### src/rtl/store_merge.sv
// store_merge: turns byte/half/word store requests into full-word memory
// accesses. Word stores are written directly. Byte and halfword stores do a
// read-modify-write: read the containing word, splice the new lanes in, then
// write the whole word back.
//
// State table
//   state | meaning
//   IDLE  | ready for a request (req_ready=1)
//   READ  | mem_rd strobe for the containing word
//   WAIT  | mem_rdata valid; merge the new lanes into it
//   WRITE | mem_we strobe with the merged word
//   DONE  | done pulse
//   ERR   | err pulse for a rejected request, no memory access
//
// Ports
//   clk        : clock, rising edge
//   reset      : asynchronous active-low reset
//   req_valid  : store request present
//   req_ready  : request accepted on this cycle's edge when valid
//   req_type   : 00=SW, 01=SH, 10=SB, 11=reserved
//   req_addr   : byte address
//   req_data   : store data, narrow values in the low bits
//   mem_addr   : word address (bits [1:0] always 0) during READ/WRITE
//   mem_rd     : one-cycle read strobe
//   mem_rdata  : read data, valid the cycle after mem_rd
//   mem_we     : one-cycle full-word write strobe
//   mem_wdata  : merged write word (0 outside WRITE)
//   mem_be     : modified byte lanes (0 outside WRITE)
//   done       : one-cycle completion pulse
//   err        : one-cycle rejection pulse
module store_merge (
  input  logic        clk,
  input  logic        reset,
  input  logic        req_valid,
  output logic        req_ready,
  input  logic [1:0]  req_type,
  input  logic [31:0] req_addr,
  input  logic [31:0] req_data,
  output logic [31:0] mem_addr,
  output logic        mem_rd,
  input  logic [31:0] mem_rdata,
  output logic        mem_we,
  output logic [31:0] mem_wdata,
  output logic [3:0]  mem_be,
  output logic        done,
  output logic        err
);

  typedef enum logic [2:0] {
    IDLE  = 3'd0,
    READ  = 3'd1,
    WAIT  = 3'd2,
    WRITE = 3'd3,
    DONE  = 3'd4,
    ERR   = 3'd5
  } state_t;

  localparam logic [1:0] TYPE_SW = 2'b00;
  localparam logic [1:0] TYPE_SH = 2'b01;
  localparam logic [1:0] TYPE_SB = 2'b10;

  state_t      state_q, state_d;
  logic [1:0]  type_q, type_d;
  logic [31:0] addr_q, addr_d;
  logic [31:0] data_q, data_d;
  logic [31:0] merge_q, merge_d;

  logic        req_ready_q, req_ready_d;
  logic [31:0] mem_addr_q, mem_addr_d;
  logic        mem_rd_q, mem_rd_d;
  logic        mem_we_q, mem_we_d;
  logic [31:0] mem_wdata_q, mem_wdata_d;
  logic [3:0]  mem_be_q, mem_be_d;
  logic        done_q, done_d;
  logic        err_q, err_d;

  function automatic logic is_bad(input logic [1:0] t, input logic [1:0] a);
    return (t == 2'b11) ||
           ((t == TYPE_SH) && a[0]) ||
           ((t == TYPE_SW) && (a != 2'b00));
  endfunction

  function automatic logic [3:0] lane_mask(input logic [1:0] t, input logic [1:0] a);
    case (t)
      TYPE_SW: return 4'b1111;
      TYPE_SH: return a[1] ? 4'b1100 : 4'b0011;
      TYPE_SB: return 4'b0001 << a;
      default: return 4'b0000;
    endcase
  endfunction

  // Replicating the narrow value across the word puts it in every lane, so the
  // lane mask alone decides which copy lands in memory.
  function automatic logic [31:0] spread(input logic [1:0] t, input logic [31:0] d);
    case (t)
      TYPE_SH: return {2{d[15:0]}};
      TYPE_SB: return {4{d[7:0]}};
      default: return d;
    endcase
  endfunction

  function automatic logic [31:0] merge_word(input logic [31:0] old_w,
                                             input logic [31:0] new_w,
                                             input logic [3:0]  be);
    logic [31:0] w;
    for (int k = 0; k < 4; k++) begin
      w[8*k +: 8] = be[k] ? new_w[8*k +: 8] : old_w[8*k +: 8];
    end
    return w;
  endfunction

  always_comb begin
    state_d = state_q;
    type_d  = type_q;
    addr_d  = addr_q;
    data_d  = data_q;
    merge_d = merge_q;

    case (state_q)
      IDLE: begin
        if (req_valid) begin
          type_d = req_type;
          addr_d = req_addr;
          data_d = req_data;
          if (is_bad(req_type, req_addr[1:0])) begin
            state_d = ERR;
          end else if (req_type == TYPE_SW) begin
            merge_d = req_data;
            state_d = WRITE;
          end else begin
            state_d = READ;
          end
        end
      end
      READ:  state_d = WAIT;
      WAIT: begin
        merge_d = merge_word(mem_rdata, spread(type_q, data_q),
                             lane_mask(type_q, addr_q[1:0]));
        state_d = WRITE;
      end
      WRITE: state_d = DONE;
      DONE:  state_d = IDLE;
      ERR:   state_d = IDLE;
      default: state_d = IDLE;
    endcase

    // Outputs are registered from the next state so each strobe lines up with
    // the cycle its state occupies.
    req_ready_d = (state_d == IDLE);
    mem_rd_d    = (state_d == READ);
    mem_we_d    = (state_d == WRITE);
    done_d      = (state_d == DONE);
    err_d       = (state_d == ERR);
    mem_addr_d  = ((state_d == READ) || (state_d == WRITE)) ? {addr_d[31:2], 2'b00} : 32'd0;
    mem_wdata_d = (state_d == WRITE) ? merge_d : 32'd0;
    mem_be_d    = (state_d == WRITE) ? lane_mask(type_d, addr_d[1:0]) : 4'b0000;
  end

  always_ff @(posedge clk or negedge reset) begin
    if (!reset) begin
      state_q     <= IDLE;
      type_q      <= 2'b00;
      addr_q      <= 32'd0;
      data_q      <= 32'd0;
      merge_q     <= 32'd0;
      req_ready_q <= 1'b1;
      mem_addr_q  <= 32'd0;
      mem_rd_q    <= 1'b0;
      mem_we_q    <= 1'b0;
      mem_wdata_q <= 32'd0;
      mem_be_q    <= 4'b0000;
      done_q      <= 1'b0;
      err_q       <= 1'b0;
    end else begin
      state_q     <= state_d;
      type_q      <= type_d;
      addr_q      <= addr_d;
      data_q      <= data_d;
      merge_q     <= merge_d;
      req_ready_q <= req_ready_d;
      mem_addr_q  <= mem_addr_d;
      mem_rd_q    <= mem_rd_d;
      mem_we_q    <= mem_we_d;
      mem_wdata_q <= mem_wdata_d;
      mem_be_q    <= mem_be_d;
      done_q      <= done_d;
      err_q       <= err_d;
    end
  end

  assign req_ready = req_ready_q;
  assign mem_addr  = mem_addr_q;
  assign mem_rd    = mem_rd_q;
  assign mem_we    = mem_we_q;
  assign mem_wdata = mem_wdata_q;
  assign mem_be    = mem_be_q;
  assign done      = done_q;
  assign err       = err_q;

endmodule

### config.mk
export PLATFORM = ihp-sg13g2
export DESIGN_NAME = store_merge
export DESIGN_NICKNAME = d
export VERILOG_FILES = /design/src/rtl/store_merge.sv
export SDC_FILE = /design/constraint.sdc
export NUM_CORES = 1
export LEC_CHECK = 0
export CORE_MARGIN = 17
export CORE_UTILIZATION = 50
export DETAILED_ROUTE_END_ITERATION = 8
export DONT_BUFFER_PORTS = 1
export PLACE_DENSITY = 0.73
export SLEW_MARGIN = 40
export SYNTH_ARGS = -nofsm -noshare
export SYNTH_HDL_FRONTEND = slang
export SYNTH_SLANG_ARGS = --single-unit
### constraint.sdc
create_clock -name clk -period 1.45 [get_ports clk]
set_clock_uncertainty 0.2 [all_clocks]
set_input_delay 0.29 -clock clk [delete_from_list [all_inputs] [get_ports clk]]
set_output_delay 0.29 -clock clk [all_outputs]
set_load 0.02 [all_outputs]
==> results of run 1 <==
## report_power, final
group | internal [mW] | switching (mW) | total (mW)
logic | 2.28 | 1.63 | 3.91
registers | 7.71 | 1.11 | 8.82
clock network | 3.29 | 1.38 | 4.67
## per-layer routing
layer | routed length [um] | GRT usage [%]
Metal5 | 0 | 0
Metal2 | 12900 | 24.3
Metal3 | 9250 | 13.6
Metal4 | 680 | 0.228
## flip-flops by register name, summed over array words and instances (netlist names)
| name | count |
|---|---|
| mem_rd | 1 |
| type_q | 2 |
| mem_we | 1 |
| err | 1 |
| req_ready | 1 |
| state_q | 3 |
| done | 1 |
| mem_addr | 30 |
| mem_be | 4 |
| data_q | 32 |
| mem_wdata | 32 |
| addr_q | 32 |
## cell usage in the layout, fill, tap and decap left out, types with 2 or more instances in the layout
cell type and count:
inv_1 33, nor2_2 2, nor3_1 6, nor2b_1 10
buf_4 4, nand3_1 3, a22oi_1 31, mux2_1 61
a21oi_1 24, a221oi_1 5, nor2_1 5, buf_1 18
dfrbpq_1 140, and2_1 39, tielo 2, o21ai_1 20
buf_2 13, nor3_2 2, mux2_2 33, nand3b_1 2
buf_8 45, dlygate4sd3_1 101, buf_16 16, nand2_1 12
nand2b_1 8, nor2b_2 3
## cells by family after synthesis
logic type | after synthesis
AOI/OAI and AO/OA | 81
buffers and inverters | 55
DFF | 140
muxes | 94
other | 1
and+or+nand+nor | 98
## stage by stage
step / area (um2) / cells / setup WS [ps]
5_1_grt: 14300 / 645 / 7.80
3_3_place_gp: 11100 / 483 / 43.9
2_1_floorplan: 11000 / 470 / 120
3_5_place_dp: 11100 / 483 / 52.4
6_report: 14300 / 645 / 56.2
4_1_cts: 14300 / 644 / 77.8
## area by class of cell
cell class                      count  area (um2)  share of cell area (%)
Tie cell                            2        14.5                   0.101
Inverter                           21         114                   0.799
Sequential cell                   140        6860                    48.0
Multi-Input combinational cell    273        3510                    24.5
Timing Repair Buffer              148        2240                    15.7
Clock inverter                     12        65.3                   0.457
Clock buffer                       49        1500                    10.5
## timing repair
action                                  CTS  global route
gates resized for setup                   0             2
hold endpoints to repair                274            75
hold buffers                            100             1
endpoints found under the setup margin    0             3
## final timing paths
check	from	endpoint	slack (ps)
max	req_type[0]	mem_addr[14]	60
min	reset	mem_addr[18]	-160
max reg2reg	type_q[0]	mem_wdata[10]	80
min reg2reg	data_q[21]	data_q[21]	120
max in group asynchronous	reset	data_q[30]	1140
min in group clk	req_type[1]	mem_rd	0
==> results by group, run 1 <==
Status
  • Outcome: complete, but fails checks
  • Failing checks: negative hold slack, max-fanout violations

Clock tree
  • Clock Tree Buf Depth: 3
  • Post-CTS Setup Bufs: 0
  • Root Driver: buf_8
  • Clk slew on worst S/H paths: roughly 20 ps
  • Clock latency on the worst-skew pair: ~360 ps
  • Cts bufs inserted: 49
  • Clk sinks: 140
  • TritonCTS clock tree: built
  • H-tree levels: 5

Power and ir drop
  • Power Dens Cells: about 1200 nW/um2
  • VDD IR-drop max: about 8.2 mV
  • Static leakage: roughly 590 nW
  • Total power: ~17 mW

Floorplanning
  • CORE AREA: around 21000 um2
  • Well Taps: 0
  • Initial Util: 52.0%
  • Die area: 33300 um2
  • Die height: between 150 and 200 um
  • Row cnt: 38
  • Die Wd: approximately 180 um
  • Ports: roughly 170

GRT
  • Gr usage total: 9.21%
  • Overflow after GRT: 0
  • Number of global-route vias before repair: between 4000 and 5000
  • First-pass GRT wire length: around 34000 um
  • Pin count of the biggest net entering global routing: approximately 140
  • Number of antenna violations at the first check in global routing: 0

Synth
  • Seq/Total Area, Yosys: between 60 and 70%
  • Most frequent cell after synthesis: dfrbpq_1
  • Top_reg_cell synth: dfrbpq_1
  • Post-Syn Area: roughly 11000 um2
  • Synth area leader: dfrbpq_1
  • Post-Synthesis Cells: 469
  • Syn Area/Cell: ~24 um2
  • Post-synthesis mux area share: about 16%
  • Simple-gate share of the synthesized area: approximately 8.3%
  • Largest family of logic cells by synthesized area: multiplexers
  • Most instantiated cells after synthesis: dfrbpq_1 (140), mux2_1 (61), and2_1 (39)
  • Ranking of synthesized cells by area: dfrbpq_1 (62%), mux2_1 (10%), mux2_2 (6.0%)
  • Xor/xnor share of the synthesized area: 0%
  • Yosys warning total: 1
  • Share of Yosys cell area claimed by the top area cell type: slightly above 60%
  • Post-synthesis cell type count: 32
  • Compound-cell area share of the yosys netlist: ~7.4%
  • #FFs+latches synth: 140

Setup path
  • Worst Setup Path Type: primary input to register
  • Critical Path Start Type: primary input
  • Critical Path Max Stage Delay: around 410 ps
  • Worst Setup End Kind: register
  • CP Depth: 7
  • CP Data Required Time: around 1500 ps
  • Largest fanout on the critical path: 8
  • Crit path cell chain: dlygate4sd3_1 -> inv_1 -> a21oi_1 -> o21ai_1 -> buf_2 -> buf_2 -> and2_1
  • CP most frequent cell: buf_2
  • Buffers & Inverters on Critical Path: 4
  • CP delay by family, top: buffers and inverters
  • Critical path's slowest cell: dlygate4sd3_1
  • Crit path DAT: approximately 1400 ps
  • FF-to-FF path depth: 7

STA
  • Post-route minimum period: between 1000 and 1500 ps
  • Slew Limit Fails: 0
  • WHS: -163 ps
  • Final Hold Fails: 140
  • Worst-Margin Slew: ~250 ps
  • RSZ-0062 raised after global routing: false
  • Period Utilization, post-route: between 90% and 100%
  • Max-fanout violation count: 1
  • # setup viols final: 0
  • Max-slew headroom: between 90% and 100%
  • Fmax: 0.717 GHz
  • Setup_tns: 0 ps

Route
  • Pre-antenna DRT Iters: 5
  • Final wirelength: 22800 um
  • Initial DRC count: 207
  • Vias per cell: about 6.4
  • Final antenna-violating net count: 0
  • Routed vias: a little over 4000
  • DRC: 0
  • Wire per inst: around 35 um

Finish
  • Layout cell share with drive strength beyond 1: a little under a fifth
  • Layout fillers: between 800 and 900
  • Ant diodes: 0
  • Final #Nets: approximately 740
  • Area Growth Syn to Fin: 29.6%
  • Final Util: between 60% and 70%

Worst hold path
  • Worst hold-check path type: primary input to asynchronous set/reset pin

Placement
  • RePlAce Congestion: between 0.5 and 0.6
  • DP Wirelength: 15100 um
  • Port Buffers: 0

Job
  • Max-Cap Viols: 0
(Power assumes the default switching activity.)
==> run 2, diff against run 1 <==
--- a/config.mk
+++ b/config.mk
@@ -5,11 +5,12 @@
 export SDC_FILE = /design/constraint.sdc
 export NUM_CORES = 1
 export LEC_CHECK = 0
+export ABC_AREA = 1
 export CORE_MARGIN = 17
 export CORE_UTILIZATION = 50
 export DETAILED_ROUTE_END_ITERATION = 8
 export DONT_BUFFER_PORTS = 1
-export PLACE_DENSITY = 0.73
+export PLACE_DENSITY = 0.72
 export SLEW_MARGIN = 40
 export SYNTH_ARGS = -nofsm -noshare
 export SYNTH_HDL_FRONTEND = slang
==> results by group, run 2 <==
Finish
  • Commonest cells after routing, fill and taps aside: dfrbpq_1 (138), nand2_1 (116), dlygate4sd3_1 (102)
  • Layout fillers: 940
  • Final #Nets: 940
  • Layout cell share with drive strength beyond 1: around 15%
  • Most common cell after layout, fill and taps aside: dfrbpq_1
  • Ant diodes: 0
  • Area Growth Syn to Fin: 30.0%

Clock tree
  • Clk slew on worst S/H paths: roughly 20 ps
  • Cts bufs inserted: 49
  • H-tree levels: 5
  • Root Driver: buf_8
  • Clock latency on the worst-skew pair: 370 ps
  • TritonCTS clock tree: built
  • Clk sinks: 140
  • # hold bufs at CTS: ~100
  • Clock Tree Buf Depth: 3

Placement
  • DP Wirelength: about 17000 um
  • RePlAce Congestion: ~0.55
  • Port Buffers: 0

GRT
  • Overflow after GRT: 0
  • Number of global-route vias before repair: 5457
  • Gr usage total: roughly a tenth
  • First-pass GRT wire length: ~40000 um
  • Number of antenna violations at the first check in global routing: 0
  • Pin count of the biggest net entering global routing: around 140

Route
  • DRC: 0
  • Wire length on Metal3: 10700 um
  • Routed vias: between 5000 and 6000
  • Final wirelength: ~25000 um
  • Final antenna-violating net count: 0
  • DRT Metal2 WL: about 14000 um
  • Vias per cell: between 6 and 7
  • Wire per inst: between 30 and 40 um
  • Top Metal Used: Metal4
  • Pre-antenna DRT Iters: 4
  • DR WL Metal4: between 1000 and 1500 um
  • Initial DRC count: approximately 350

Floorplanning
  • Die height: between 150 and 200 um
  • Die Wd: 185 um
  • Die area: 34300 um2
  • Row cnt: 39
  • Ports: 174
  • Initial Util: roughly 51%
  • CORE AREA: around 22000 um2
  • Well Taps: 0

STA
  • WHS: -171 ps
  • Period Utilization, post-route: roughly 96%
  • Max-fanout violation count: 1
  • Slew Limit Fails: 0
  • # setup viols final: 0
  • Max-slew headroom: approximately nine tenths
  • Post-route minimum period: between 1000 and 1500 ps
  • Fmax: 0.716 GHz
  • Setup_tns: 0 ps
  • Worst-Margin Slew: around 290 ps
  • Final Hold Fails: 140

Power and ir drop
  • Clk pwr share: a little over a quarter
  • Comb pwr share: between 20% and 30%
  • Pint: roughly 13 mW
  • Switching Share: between 20% and 30%
  • VDD IR-drop max: about 14 mV
  • Psw: approximately 4.9 mW
  • Total power: 17.7 mW
  • Power Dens Cells: roughly 1200 nW/um2
  • Sequential share of power: between 40 and 50%
  • Static leakage: about 610 nW

Setup path
  • FF-to-FF path depth: 9
  • Worst Setup EP: mem_addr[12]
  • Worst Setup End Kind: register
  • Largest fanout on the critical path: 8
  • R2R Path Start: state_q[1]
  • Crit path DAT: around 1400 ps
  • CP Data Required Time: ~1500 ps
  • Worst Setup SP: state_q[1]
  • Worst reg2reg endpoint: mem_addr[12]
  • Critical Path Start Type: register
  • Worst Setup Path Type: register to register
  • Worst reg2reg setup slack: roughly 54 ps

Synth
  • Top_reg_cell synth: dfrbpq_1
  • Post-Syn Area: 11400 um2
  • Ranking of synthesized cells by area: dfrbpq_1 (60%), nand2_1 (7.4%), o21ai_1 (7.2%)
  • Most frequent cell after synthesis: dfrbpq_1
  • Post-synthesis cell type count: 25
  • #FFs+latches synth: 140
  • Syn Area/Cell: approximately 18 um2
  • Post-Synthesis Cells: 651
  • Share of Yosys cell area claimed by the top area cell type: between 50% and 60%
  • Synth area leader: dfrbpq_1
  • Most instantiated cells after synthesis: dfrbpq_1 (140), nand2_1 (117), o21ai_1 (91)
  • Seq/Total Area, Yosys: 60.0%
  • Yosys warning total: 1

Status
  • Outcome: complete, but fails checks
  • Failing checks: negative hold slack, max-fanout violations

Job
  • Max-Cap Viols: 0

Worst hold path
  • Worst hold-check path type: primary input to asynchronous set/reset pin
run 2: changes by cell type after synthesis, sizes merged, moves of 11 or more:
cell    previous run  this run
nand3              3        46
nand4              0        11
nand2             13       120
nand2b             8        68
a21oi             24        37
o21ai             20        91
inv               21        77
a22oi             31         1
and2              39         0
nor2b             13         0
mux2              94         8
run 2: critical path, cell delays in order, from the launching register on:
cell and delay, ps:
dfrbpq_2 200, nor2_2 80, nand3_1 120, buf_2 130, buf_8 90, buf_4 90
buf_2 90, o21ai_1 100, buf_2 120, a21oi_2 40
run 2: what timing repair did:
item | CTS | global route
pin swaps | 2 | 4
resized for setup | 0 | 14
setup buffers | 1 | 1
endpoints found under the hold margin | 275 | 101
endpoints found under the setup margin | 3 | 64
run 2: power groups by stage:
stage          clock [mW]  sequential, mW  combinational, mW
4_1_cts              4.69            8.77               4.10
6_report             4.68            8.75               4.24
3_3_place_gp            0            8.78               3.72
5_1_grt              4.90            8.89               4.76
3_5_place_dp            0            8.78               3.89
2_1_floorplan           0            8.50               3.06
run 2: cell families (layout without fill, tap and decap cells):
family	Yosys count	after routing	synth area share, %
compound gates	129	129	11.4
buf+inv	111	308	7.95
flops	140	140	60.0
mux	8	8	1.27
other cells	1	2	0.0635
simple gates	262	262	19.3
run 2: per-stage QoR:
step / hold WS (ps) / util [%] / std cells / area (um2) / worst slack (ps)
finish: -171 / 66.9 / 849 / 14900 / 53.8
global route: -163 / 66.9 / 849 / 14900 / -11.9
CTS: -152 / 66.7 / 848 / 14800 / 7.63
detailed placement: 82.2 / 52.1 / 684 / 11600 / -68.6
global placement: 80.1 / 52.1 / 684 / 11600 / -18.2
floorplan: 68.0 / - / 652 / 11400 / 129
run 2: area by class of cell:
| class | instances | area, um2 | area share (%) |
|---|---|---|---|
| inverter | 77 | 445 | 2.99 |
| timing repair buffer | 170 | 2320 | 15.6 |
| multi-input combinational | 399 | 3660 | 24.6 |
| clock inverter | 12 | 65.3 | 0.439 |
| sequential | 140 | 6860 | 46.2 |
| clock buffer | 49 | 1500 | 10.1 |
| tie | 2 | 14.5 | 0.0976 |
run 2: worst min-delay path by stage:
stage / endpoint / slack [ps] / depth (start not counted) / start
2_1_floorplan: data_q[16] / 70 / 2 / data_q[16]
3_3_place_gp: data_q[17] / 80 / 2 / data_q[17]
3_5_place_dp: data_q[21] / 80 / 2 / data_q[21]
4_1_cts: addr_q[11] / -150 / 0 / reset
5_1_grt: addr_q[9] / -160 / 0 / reset
6_report: addr_q[11] / -170 / 0 / reset
run 2: layer usage:
layer / vias to the layer above / GRT usage [%]
Metal5: - / 0
Metal1: 2591 / -
Metal2: 2462 / 27.0
Metal3: 171 / 15.1
Metal4: 0 / 0.144
